[src/rtl/tinymips_pkg.sv]
// Shared types and default widths for the TinyMIPS instruction fetch path.
// Holds the sequencer state encoding and the lanes-per-instruction helper.
package tinymips_pkg;

    localparam int DATA_W_DEF  = 8;
    localparam int INSTR_W_DEF = 32;
    localparam int ADDR_W_DEF  = 8;

    typedef enum logic [1:0] {
        ST_IDLE  = 2'd0,
        ST_FETCH = 2'd1,
        ST_DONE  = 2'd2
    } fetch_state_e;

    function automatic int lanes_per_instr(input int instr_w, input int data_w);
        return instr_w / data_w;
    endfunction

endpackage

[src/rtl/byte_lane_reg.sv]
// One DATA_W-wide lane of the instruction register; loads on en_i, holds otherwise.
// Single-cycle write latency, no backpressure (the caller decides when to enable).
module byte_lane_reg #(
    parameter int DATA_W = 8
) (
    input  logic              clk,
    input  logic              rst,
    input  logic              en_i,
    input  logic [DATA_W-1:0] d_i,
    output logic [DATA_W-1:0] q_o
);

    logic [DATA_W-1:0] lane_q;

    always_ff @(posedge clk or posedge rst) begin
        if (rst) begin
            lane_q <= '0;
        end else if (en_i) begin
            lane_q <= d_i;
        end
    end

    assign q_o = lane_q;

endmodule

[src/rtl/fetch_sequencer.sv]
// Fetches one INSTR_W instruction as BYTES little-endian DATA_W transfers; BYTES cycles minimum.
// Memory stalls via mem_valid; a held instruction waits in DONE until instr_ack.
module fetch_sequencer
    import tinymips_pkg::*;
#(
    parameter int                DATA_W   = DATA_W_DEF,
    parameter int                INSTR_W  = INSTR_W_DEF,
    parameter int                ADDR_W   = ADDR_W_DEF,
    parameter logic [ADDR_W-1:0] RESET_PC = '0
) (
    input  logic               clk,
    input  logic               reset,
    input  logic               fetch_en,
    input  logic [DATA_W-1:0]  memdata,
    input  logic               mem_valid,
    output logic               mem_req,
    output logic [ADDR_W-1:0]  adr,
    output logic [INSTR_W-1:0] instr,
    output logic               instr_valid,
    input  logic               instr_ack,
    input  logic               redirect,
    input  logic [ADDR_W-1:0]  redirect_pc,
    output logic               busy
);

    localparam int               BYTES    = lanes_per_instr(INSTR_W, DATA_W);
    localparam int               CNT_W    = (BYTES > 1) ? $clog2(BYTES) : 1;
    localparam logic [CNT_W-1:0] CNT_LAST = CNT_W'(BYTES - 1);

    if (INSTR_W % DATA_W != 0) begin : g_bad_width
        $error("fetch_sequencer: INSTR_W must be a multiple of DATA_W");
    end

    fetch_state_e      state_q, state_d;
    logic [ADDR_W-1:0] pc_q, pc_d;
    logic [CNT_W-1:0]  cnt_q, cnt_d;
    logic              byte_acc;

    always_comb begin
        state_d  = state_q;
        pc_d     = pc_q;
        cnt_d    = cnt_q;
        byte_acc = 1'b0;
        if (redirect) begin
            // Redirect wins over everything: an in-flight byte or a held instruction is dropped.
            pc_d    = redirect_pc;
            cnt_d   = '0;
            state_d = fetch_en ? ST_FETCH : ST_IDLE;
        end else begin
            unique case (state_q)
                ST_IDLE: begin
                    if (fetch_en) begin
                        state_d = ST_FETCH;
                    end
                end
                ST_FETCH: begin
                    if (mem_valid) begin
                        byte_acc = 1'b1;
                        pc_d     = pc_q + 1'b1;
                        if (cnt_q == CNT_LAST) begin
                            cnt_d   = '0;
                            state_d = ST_DONE;
                        end else begin
                            cnt_d = cnt_q + 1'b1;
                        end
                    end
                end
                ST_DONE: begin
                    if (instr_ack) begin
                        state_d = fetch_en ? ST_FETCH : ST_IDLE;
                    end
                end
                default: state_d = ST_IDLE;
            endcase
        end
    end

    always_ff @(posedge clk or posedge reset) begin
        if (reset) begin
            state_q <= ST_IDLE;
            pc_q    <= RESET_PC;
            cnt_q   <= '0;
        end else begin
            state_q <= state_d;
            pc_q    <= pc_d;
            cnt_q   <= cnt_d;
        end
    end

    // Unwritten lanes keep the previous instruction's bytes until overwritten.
    for (genvar i = 0; i < BYTES; i++) begin : g_lane
        logic lane_en;
        assign lane_en = byte_acc && (cnt_q == CNT_W'(i));
        byte_lane_reg #(.DATA_W(DATA_W)) u_lane (
            .clk  (clk),
            .rst  (reset),
            .en_i (lane_en),
            .d_i  (memdata),
            .q_o  (instr[i*DATA_W +: DATA_W])
        );
    end

    assign mem_req     = (state_q == ST_FETCH);
    assign instr_valid = (state_q == ST_DONE);
    assign busy        = (state_q != ST_IDLE);
    assign adr         = pc_q;

endmodule
[config.mk]
export PLATFORM = ihp-sg13g2
export DESIGN_NAME = fetch_sequencer
export DESIGN_NICKNAME = d
export VERILOG_FILES = /design/src/rtl/tinymips_pkg.sv /design/src/rtl/byte_lane_reg.sv /design/src/rtl/fetch_sequencer.sv
export SDC_FILE = /design/constraint.sdc
export NUM_CORES = 1
export LEC_CHECK = 0
export BUFFER_PORTS_ARGS = -buffer_cell sg13g2_buf_2
export CAP_MARGIN = 10
export CORE_MARGIN = 20
export CORE_UTILIZATION = 45
export DETAILED_ROUTE_END_ITERATION = 10
export PLACE_DENSITY = 0.73
export SLEW_MARGIN = 20
export SYNTH_ARGS = -nofsm -noshare
export SYNTH_HDL_FRONTEND = slang
export SYNTH_SLANG_ARGS = --single-unit
[constraint.sdc]
create_clock -name clk -period 3.35 [get_ports clk]
set_clock_uncertainty 0.1 [all_clocks]
set_input_delay 0.67 -clock clk [delete_from_list [all_inputs] [get_ports clk]]
set_output_delay 0.67 -clock clk [all_outputs]
set_load 0.05 [all_outputs]
# Word level (Yosys, flattened, before mapping)
# Index checks and enable logic that the tools add are counted.
totals:
  output_inout_bits: 43
  word_cells: 46
  register_bits: 44
classes:
  muxes: 17
  n_eq_ne: 9
  addsub: 2
  reduce_logical: 11
ops:
  columns: ["op", "n"]
  rows:
  - ["8-bit 2-to-1 mux", 3]
  - ["2-bit 2-to-1 mux", 9]
  - ["8-bit by 1-bit adder with 8-bit output (second input constant)", 1]
  - ["2-bit == test (second input constant)", 3]
  - ["3-bit by 1-bit inequality test with 1-bit output (second input constant)", 2]
  - ["2-bit one-hot mux with 3 select lines", 1]
  - ["2-bit nonzero test", 3]
  - ["2-bit by 1-bit == test with 1-bit output (second input constant)", 2]
  - ["1-bit logical AND", 4]
  - ["2-bit logical NOT", 2]
  - ["1-bit 2-to-1 mux", 4]
  - ["4-bit AND reduction", 1]
  - ["3-bit by 2-bit inequality test with 1-bit output (second input constant)", 1]
  - ["3-bit inequality test (second input constant)", 1]
  - ["2-bit by 1-bit adder with 2-bit output (second input constant)", 1]
  - ["2-bit AND reduction", 1]

# Logic depth before layout (Yosys ltp)
# Gate-level depths: netlist of the first run.
logic_depth:
  word_depth: 5
  mapped_depth: 6
  depth_no_buf: 4

# Cells and area by module
# A second synthesis of the first run with hierarchy kept.
unflattened:
  hier_cells: 150
  hier_area_um2: 3568.9
modules_own_cells:
  columns: ["module", "seq_area_each_um2", "cells_each", "n_inst", "area_each_um2"]
  rows:
  - ["byte_lane_reg", 391.9, 18, 4, 587.9]
  - ["fetch_sequencer", 587.9, 78, 1, 1217.4]

# Worst setup path before layout of the first run
# OpenSTA, ideal clock, no wires.
synth_timing:
  kind: "input to register"
  from: "in mem_valid"
  to: "reg g_lane[0].u_lane.lane_q[0]"
  n_path_buf: 1
  setup_slack_ns: 1.742
  arrival_time_ns: 1.385
  cell_stages: 4
  setup_time_ns: 0.123
  path_cell_list: "nand3b_1 > buf_4 > nor4_2 > mux2_1"
synth_via:
  elab_chain_cells: 4
synth_lines:
  columns: ["item", "line_no", "source"]
  rows:
  - ["start, declared", "fetch_sequencer.sv:15", "input logic mem_valid,"]
  - ["1-bit 2-to-1 mux", "fetch_sequencer.sv:57", "if (mem_valid) begin"]
  - ["1-bit 2-to-1 mux", "fetch_sequencer.sv:50", "unique case (state_q)"]
  - ["1-bit 2-to-1 mux", "fetch_sequencer.sv:44", "if (redirect) begin"]
  - ["1-bit logical AND", "fetch_sequencer.sv:93", "assign lane_en = byte_acc && (cnt_q == CNT_W'(i));"]
  - ["end signal, assigned", "byte_lane_reg.sv:19", "lane_q <= d_i;"]
  - ["end, declared", "byte_lane_reg.sv:13", "logic [DATA_W-1:0] lane_q;"]
# No other way between the ends.
# A chain may end at the register's enable or synchronous reset.

# Worst setup path after layout of the first run
layout_timing:
  from: "in mem_valid"
  to: "reg g_lane[1].u_lane.lane_q[2]"
layout_via:
  elab_chain_cells: 4
layout_lines:
  columns: ["item", "line_no"]
  rows:
  - ["1-bit 2-to-1 mux", "fetch_sequencer.sv:57"]
  - ["1-bit 2-to-1 mux", "fetch_sequencer.sv:50"]
  - ["1-bit 2-to-1 mux", "fetch_sequencer.sv:44"]
  - ["1-bit logical AND", "fetch_sequencer.sv:93"]
  - ["end signal, assigned", "byte_lane_reg.sv:19"]
  - ["end, declared", "byte_lane_reg.sv:13"]
# No other way between the ends.

==> results of run 1 <==
==> report_power, final <==
part | switching, mW | internal, mW
sequential | 0.0385 | 0.851
clock | 0.113 | 0.102
combinational | 0.250 | 0.121
total | 0.402 | 1.07
==> how the worst min path moves through the flow <==
stage | startpoint | endpoint | cells after the start
floorplan | cnt_q[1]$_DFFE_PP0P_ | cnt_q[1]$_DFFE_PP0P_ | 2
global placement | g_lane[2].u_lane.q_o[4]$_DFFE_PP0P_ | g_lane[2].u_lane.q_o[4]$_DFFE_PP0P_ | 1
detailed placement | g_lane[3].u_lane.q_o[5]$_DFFE_PP0P_ | g_lane[3].u_lane.q_o[5]$_DFFE_PP0P_ | 1
CTS | g_lane[0].u_lane.q_o[4]$_DFFE_PP0P_ | g_lane[0].u_lane.q_o[4]$_DFFE_PP0P_ | 1
global route | g_lane[3].u_lane.q_o[0]$_DFFE_PP0P_ | g_lane[3].u_lane.q_o[0]$_DFFE_PP0P_ | 1
finish | g_lane[0].u_lane.q_o[0]$_DFFE_PP0P_ | g_lane[0].u_lane.q_o[0]$_DFFE_PP0P_ | 1
==> layer usage <==
layer | part of all wire | routed length (um) | GRT usage | up-vias
Metal5 | 0 | 0 | 0 | -
Metal4 | 0.0044 | 28 | 0 | 0
Metal3 | 0.48 | 3060 | 0.0943 | 6
Metal2 | 0.52 | 3320 | 0.128 | 561
Metal1 | - | - | - | 709
==> worst max-delay path, cell delays in order <==
cell and delay [ps]:
buf_2 70, nand3b_1 160, buf_1 200, nor4_2 400
mux2_1 250
==> logic make-up after synthesis <==
logic type,after synthesis,synth area share
flops,44,0.628
simple gates,35,0.104
mux,32,0.169
compound gates,13,0.0344
buf+inv,13,0.0259
xor+xnor,9,0.0381
==> sequential cells by signal (all words and copies together), names as in the netlist <==
| signal | flops |
|---|---|
| adr | 8 |
| cnt_q | 2 |
| g_lane.u_lane.q_o | 32 |
| state_q | 2 |
==> per-stage QoR <==
stage	cell area [um^2]	cells	total power [mW]	utilization
finish	4200	229	1.48	0.581
global route	4200	229	1.53	0.581
CTS	4200	229	1.49	0.581
detailed placement	4050	216	1.28	0.560
global placement	4050	216	1.27	0.560
floorplan	3430	146	1.15	-
==> area by class of cell <==
type / instances / area share
sequential: 44 / 0.513
clock inverter: 4 / 0.00519
inverter: 8 / 0.0104
clock buffer: 9 / 0.0311
multi-input combinational: 89 / 0.283
timing repair buffer: 75 / 0.157
==> layout by cell type, fill, tap and decap left out, drive strengths merged <==
cell type and instances:
nor2 3, inv 12, xnor2 9, nand3 1, buf 84, nor3 3, nand4 3, nor4 7
or2 2, nor2b 1, o21ai 9, a21oi 4, nand2b 2, nand3b 2, nand2 11, mux2 32
dfrbpq 44
==> cells in the mapped netlist <==
cell type / n
a21oi_1: 4
buf_1: 3
buf_2: 1
buf_4: 1
dfrbpq_1: 44
inv_1: 8
mux2_1: 32
nand2_1: 11
nand2b_1: 2
nand3_1: 1
nand3b_1: 2
nand4_1: 3
nor2_1: 3
nor2b_1: 1
nor3_1: 2
nor3_2: 1
nor4_1: 4
nor4_2: 3
o21ai_1: 9
or2_1: 2
xnor2_1: 9
==> out/metrics.yaml, run 1 <==
place:
  dp_hpwl_mm: 5.08
  place_ws_ps: 1370
  place_congestion: 0.529
  io_buffers: 64
flow_run:
  maxCapViolations: 0
logic_synthesis:
  synth.top_cell.area_share: 0.628
  syn_area_um2: 3430
  synth_largest_area_cell: "dfrbpq_1"
  syn_avg_cell_area_um2: 23.5
  yosysWarnings: 1
  yosysSeqAreaShare: 0.628
  synth_cells: 146
  synth_cell_types: 21
  syn_nets: 168
  ys_ff_latch: 44
  yosys-top-cells-area: "dfrbpq_1, mux2_1, xnor2_1, o21ai_1, nand2_1"
global_routing:
  grt_max_degree: 9
  grt.overflow.total: 0
  antenna_found_initial: 0
  grt_pass1_vias: 1404
  grt_first_pass_wirelength_mm: 9.43
  grt.total_usage: 0.0547
worst_setup_path:
  path_max_fanout: 8
  reg2reg_depth: 4
  crit_end: "g_lane[1].u_lane.q_o[2]$_DFFE_PP0P_"
  rr_endpoint: "g_lane[1].u_lane.q_o[2]$_DFFE_PP0P_"
  crit_start: "mem_valid"
  r2r-start: "state_q[0]$_DFFE_PP0P_"
  critPathKind: "in2reg"
  r2r_setup_slack_ps: 1890
  required_ps: 3350
  arrival_ps: 1740
  cp-end-kind: "register"
  crit_path_start_kind: "primary input"
timing:
  worst_slack_ps: 1610
  setup_tns_ps: 0
  drv_slew: 0
  setup_viol_count_final: 0
  maxSlewHeadroom: 0.758
  min_period_ps: 1740
  fmax_mhz: 574
  rsz0062_at_grt: "false"
  whs_ps: 218
  fanout_violations: 0
  max_slew.worst_pin.slew_ps: 606
  period_share: 0.520
  finalHoldViolCount: 0
finish:
  syn_to_final_growth_pct: 22.4
  multi_input_area_um2: 1190
  fillCellCount: 366
  final_nets: 249
  regArea_um2: 2160
  antenna-diode-count: 0
  drive_gt1_frac: 0.336
pwr:
  leakage_nw: 216
  ir_drop_mv: 1.72
  powerDensity_nw_per_um2: 352
routing:
  ant_nets: 0
  wirelength_mm: 6.40
  routedWlPerCell_um: 28.0
  drtPass1Iterations: 3
  vias: 1276
  drc: 0
  drt-initial-drc-count: 35
  vias_per_cell: 5.57
cts:
  cts.hold.buffers_added: 0
  cts_setup_buffers: 0
  ctsResizeCount: 0
  root_buffer: "buf_4"
  clock_latency_ps: 220
  cts_max_level: 3
  path_clk_slew_ps: 40
  clock_path_buffers: 2
  cts_tree: "built"
  cts_buffers: 9
  clock_sinks: 44
floorplanning:
  start_util: 0.475
  nWellTaps: 0
  dieArea_um2: 16200
  die_w_um: 127
  core_area_um2: 7220
  die_y_um: 127
  io_pins: 65
  rows: 22
min_path:
  min_path_type: "reg2reg"
status:
  run_status: "finished, final reports clean"
Note: power is estimated with default switching activity, not from simulation.
==> inputs of run 2 (changes only) <==
==> constraint.sdc (replaced) <==
create_clock -name clk -period 1.71 [get_ports clk]
set_clock_uncertainty 0.1 [all_clocks]
set_input_delay 0.342 -clock clk [delete_from_list [all_inputs] [get_ports clk]]
set_output_delay 0.342 -clock clk [all_outputs]
set_load 0.05 [all_outputs]
==> out/metrics.yaml, run 2 (synthesized netlist as in run 1, its figures left out) <==
status:
  run_status: "finished, final reports clean"
finish:
  antenna-diode-count: 0
  layout.cells.non_filler: 234
  final_common_cell: "buf_2"
  final_nets: 254
  largest_reg_flops: 32
  final_cell_mix: "buf_2, dfrbpq_1, mux2_1"
  drive_gt1_frac: 0.355
  syn_to_final_growth_pct: 24.2
  fillCellCount: 371
cts:
  clock_path_buffers: 2
  cts_buffers: 9
  path_clk_slew_ps: 50
  cts_setup_buffers: 0
  cts.hold.buffers_added: 0
  ctsResizeCount: 0
  root_buffer: "buf_4"
  clock_sinks: 44
  clock_latency_ps: 230
  cts_tree: "built"
  cts_max_level: 3
timing:
  period_share: 0.735
  maxSlewHeadroom: 0.901
  rsz0062_at_grt: "false"
  setup_viol_count_final: 0
  setup_tns_ps: 0
  finalHoldViolCount: 0
  max_slew.worst_pin.slew_ps: 249
  fanout_violations: 0
  min_period_ps: 1260
  drv_slew: 0
  fmax_mhz: 796
pwr:
  powerDensity_nw_per_um2: 681
  power_frac_clock: 0.147
  ir_drop_mv: 3.46
  power_frac_seq: 0.602
  leakage_nw: 212
  p_int_mw: 2.11
  switchingPower_uw: 794
  netSwitchingFraction: 0.274
  power_frac_comb: 0.251
floorplanning:
  dieArea_um2: 16200
  core_area_um2: 7220
  die_w_um: 127
  nWellTaps: 0
  rows: 22
  io_pins: 65
  die_y_um: 127
  start_util: 0.475
routing:
  vias: 1295
  wirelength_mm: 6.52
  drc: 0
  drt-initial-drc-count: 45
  ant_nets: 0
  vias_per_cell: 5.53
  routedWlPerCell_um: 27.8
  drtPass1Iterations: 4
worst_setup_path:
  cp-end-kind: "register"
  path_max_fanout: 7
  arrival_ps: 1270
  required_ps: 1720
  crit_path_start_kind: "register"
  critPathKind: "reg2reg"
place:
  numPlacedInstances: 221
  dp_hpwl_mm: 5.08
  io_buffers: 64
  place_congestion: 0.536
global_routing:
  grt.overflow.total: 0
  antenna_found_initial: 0
  grt_first_pass_wirelength_mm: 9.60
  grt.total_usage: 0.0564
  grt_max_degree: 9
  grt_pass1_vias: 1439
min_path:
  min_path_type: "in2reg"
flow_run:
  maxCapViolations: 0
-- run 2: changes by cell type in the layout (fill, tap and decap cells not counted), sizes merged --
cell / before / now
buf: 84 / 89
-- run 2: final timing paths --
check	startpoint	endpoint	slack [ps]	depth (start not counted)
worst min register to register	g_lane[3].u_lane.q_o[0]$_DFFE_PP0P_	g_lane[3].u_lane.q_o[0]$_DFFE_PP0P_	220	1
min in group asynchronous	reset	cnt_q[1]$_DFFE_PP0P_	370	3
worst max-delay path	state_q[0]$_DFFE_PP0P_	adr[7]$_DFFE_PP0P_	450	5
worst min-delay path	redirect_pc[1]	adr[1]$_DFFE_PP0P_	170	3
worst max register to register	state_q[0]$_DFFE_PP0P_	adr[7]$_DFFE_PP0P_	450	5
max in group asynchronous	reset	g_lane[2].u_lane.q_o[2]$_DFFE_PP0P_	760	4
-- run 2: metrics by stage --
stage / power, mW / hold slack [ps] / instance area (um^2) / setup WS (ps) / utilization
finish: 2.90 / 174 / 4260 / 454 / 0.590
global placement: 2.49 / 208 / 4110 / 283 / 0.569
global route: 3.01 / 150 / 4260 / 345 / 0.590
detailed placement: 2.50 / 209 / 4110 / 243 / 0.569
floorplan: 2.26 / 243 / 3430 / 292 / -
CTS: 2.93 / 161 / 4260 / 439 / 0.590
-- run 2: worst max-delay path, cell delays in order, from the launching register on --
cell	delay, ps
dfrbpq_1	210
nand3b_1	240
buf_1	190
nor4_1	200
xnor2_1	130
o21ai_1	60
-- run 2: final cells by class --
cell class,count,area [um^2],area share
clock buffers,9,131,0.0307
clock inverters,4,21.8,0.00511
inverters,8,43.5,0.0102
multi-input cells,89,1190,0.279
flip-flops and latches,44,2160,0.506
repair buffers,80,722,0.170
-- run 2: power groups by stage --
stage               Combinational, mW  Sequential, mW  Clock, mW
global placement                0.732            1.76          0
CTS                             0.738            1.75      0.442
global route                    0.764            1.76      0.481
detailed placement              0.734            1.77          0
floorplan                       0.170            2.09          0
finish                          0.728            1.75      0.426
-- run 2: routing by layer --
metal | wire length (um) | global-route usage
Metal3 | 3180 | 0.0972
Metal2 | 3300 | 0.132
Metal5 | 0 | 0
Metal4 | 34 | 0
==> inputs of run 3 (changes only) <==
--- a/config.mk
+++ b/config.mk
@@ -10,7 +10,7 @@
 export CORE_MARGIN = 20
 export CORE_UTILIZATION = 45
 export DETAILED_ROUTE_END_ITERATION = 10
-export PLACE_DENSITY = 0.73
+export PLACE_DENSITY = 0.76
 export SLEW_MARGIN = 20
 export SYNTH_ARGS = -nofsm -noshare
 export SYNTH_HDL_FRONTEND = slang
==> constraint.sdc (replaced) <==
create_clock -name clk -period 1.1 [get_ports clk]
set_clock_uncertainty 0.1 [all_clocks]
set_input_delay 0.22 -clock clk [delete_from_list [all_inputs] [get_ports clk]]
set_output_delay 0.22 -clock clk [all_outputs]
set_load 0.05 [all_outputs]
==> out/metrics.yaml, run 3 (synthesized netlist as in run 1, its figures left out) <==
cts:
  cts_buffers: 9
  cts_max_level: 3
  clock_sinks: 44
  path_clk_slew_ps: 40
  root_buffer: "buf_4"
  cts_tree: "built"
  clock_path_buffers: 2
  clock_latency_ps: 230
worst_setup_path:
  path_max_fanout: 3
  crit_family: "buffers and inverters"
  cp-end-kind: "output port"
  path_cells: "buf_2 -> nor2b_2 -> buf_8"
  crit_buf_inv: 2
  slowest_stage: "dfrbpq_1"
  crit_path_start_kind: "register"
  required_ps: 780
  reg2reg_depth: 4
  max_stage_delay_ps: 190
  cp_num_cells: 3
  critPathKind: "reg2out"
  arrival_ps: 750
pwr:
  switchingPower_mw: 1.25
  netSwitchingFraction: 0.275
  power_frac_comb: 0.258
  power_frac_seq: 0.596
  powerDensity_nw_per_um2: 1010
  leakage_nw: 199
  ir_drop_mv: 5.53
  p_int_mw: 3.30
  power_frac_clock: 0.146
floorplanning:
  core_area_um2: 7220
  start_util: 0.475
  dieArea_um2: 16200
  die_y_um: 127
  nWellTaps: 0
  io_pins: 65
  rows: 22
  die_w_um: 127
routing:
  routedWlPerCell_um: 27.9
  wl_metal4_um: 19
  vias_per_cell: 5.54
  drt-initial-drc-count: 64
  drt-metal2-wl_mm: 3.50
  vias: 1340
  ant_nets: 0
  route.metal3.wl_mm: 3.22
  wirelength_mm: 6.74
  drtPass1Iterations: 4
  drc: 0
global_routing:
  grt_pass1_vias: 1523
  grt.overflow.total: 0
  grt_first_pass_wirelength_mm: 10.1
  antenna_found_initial: 0
  grt.total_usage: 0.0585
  grt_max_degree: 9
timing:
  drv_slew: 0
  fanout_violations: 0
  rsz0062_at_grt: "true"
  whs_ps: 49.8
  finalHoldViolCount: 0
  maxSlewHeadroom: 0.918
  fmax_mhz: 932
  max_slew.worst_pin.slew_ps: 206
  period_share: 0.976
  setup_viol_count_final: 0
  min_period_ps: 1070
finish:
  drive_gt1_frac: 0.397
  largest_reg_flops: 32
  regArea_um2: 2160
  fillCellCount: 375
  antenna-diode-count: 0
  final_cell_mix: "buf_2, dfrbpq_1, mux2_1"
  final_nets: 262
  syn_to_final_growth_pct: 30.8
  layout.cells.non_filler: 242
  multi_input_area_um2: 1220
  final_common_cell: "buf_2"
place:
  dp_hpwl_mm: 5.24
  numPlacedInstances: 228
  place_congestion: 0.527
  io_buffers: 64
flow_run:
  maxCapViolations: 0
min_path:
  hold_path_depth: 3
  min_path_type: "in2reg"
status:
  run_status: "finished, final reports clean"
-- run 3: power by group through the flow --
| stage | registers [mW] | logic, mW | clock network [mW] |
|---|---|---|---|
| after floorplan | 3.24 | 0.264 | 0 |
| after global placement | 2.74 | 1.15 | 0 |
| after detailed placement | 2.74 | 1.17 | 0 |
| after CTS | 2.72 | 1.18 | 0.689 |
| after global routing | 2.74 | 1.24 | 0.748 |
| final | 2.71 | 1.17 | 0.666 |
-- run 3: through the flow --
step / instance area (um^2) / setup WS [ps] / utilization / total power, mW / setup TNS, ps
2_1_floorplan: 3430 / -58.0 / - / 3.51 / -1390
3_3_place_gp: 4250 / -49.3 / 0.588 / 3.90 / -442
3_5_place_dp: 4250 / -88.4 / 0.588 / 3.91 / -1030
4_1_cts: 4440 / -26.5 / 0.614 / 4.58 / -26.5
5_1_grt: 4490 / -24.0 / 0.621 / 4.72 / -130
6_report: 4490 / 26.5 / 0.621 / 4.55 / 0
-- run 3: cell type report --
class / instances / share of cell area
inverters: 8 / 0.0105
flip-flops and latches: 44 / 0.480
multi-input cells: 89 / 0.273
repair buffers: 88 / 0.203
clock inverters: 4 / 0.00485
clock buffers: 9 / 0.0291
-- run 3: layer usage --
layer | up-vias | GRT usage | part of all wire
Metal1 | 734 | - | -
Metal2 | 602 | 0.139 | 0.52
Metal3 | 4 | 0.0996 | 0.48
Metal4 | 0 | 0 | 0.0028
Metal5 | - | 0 | 0
-- run 3: timing repair --
action                     CTS  global route
setup buffers                0             1
gates resized for setup      6             8
pin swaps                    0             1
hold buffers                 0             0
setup endpoints to repair    2            16
-- run 3: worst register-to-register path: cells and delay by family (launching register included) --
kind | cells | stage delay (ps)
DFF | 1 | 250
buffers and inverters | 2 | 240
and+or+nand+nor | 1 | 200
muxes | 1 | 160
-- run 3: path summary, 6_finish.rpt --
check,from,endpoint,slack [ps]
setup / recovery,state_q[1]$_DFFE_PP0P_,instr_valid,30
hold / removal,redirect_pc[1],adr[1]$_DFFE_PP0P_,50
setup reg to reg,cnt_q[0]$_DFFE_PP0P_,g_lane[1].u_lane.q_o[1]$_DFFE_PP0P_,30
hold reg to reg,g_lane[0].u_lane.q_o[6]$_DFFE_PP0P_,g_lane[0].u_lane.q_o[6]$_DFFE_PP0P_,220
max in group asynchronous,reset,g_lane[3].u_lane.q_o[2]$_DFFE_PP0P_,450
min in group asynchronous,reset,adr[7]$_DFFE_PP0P_,150
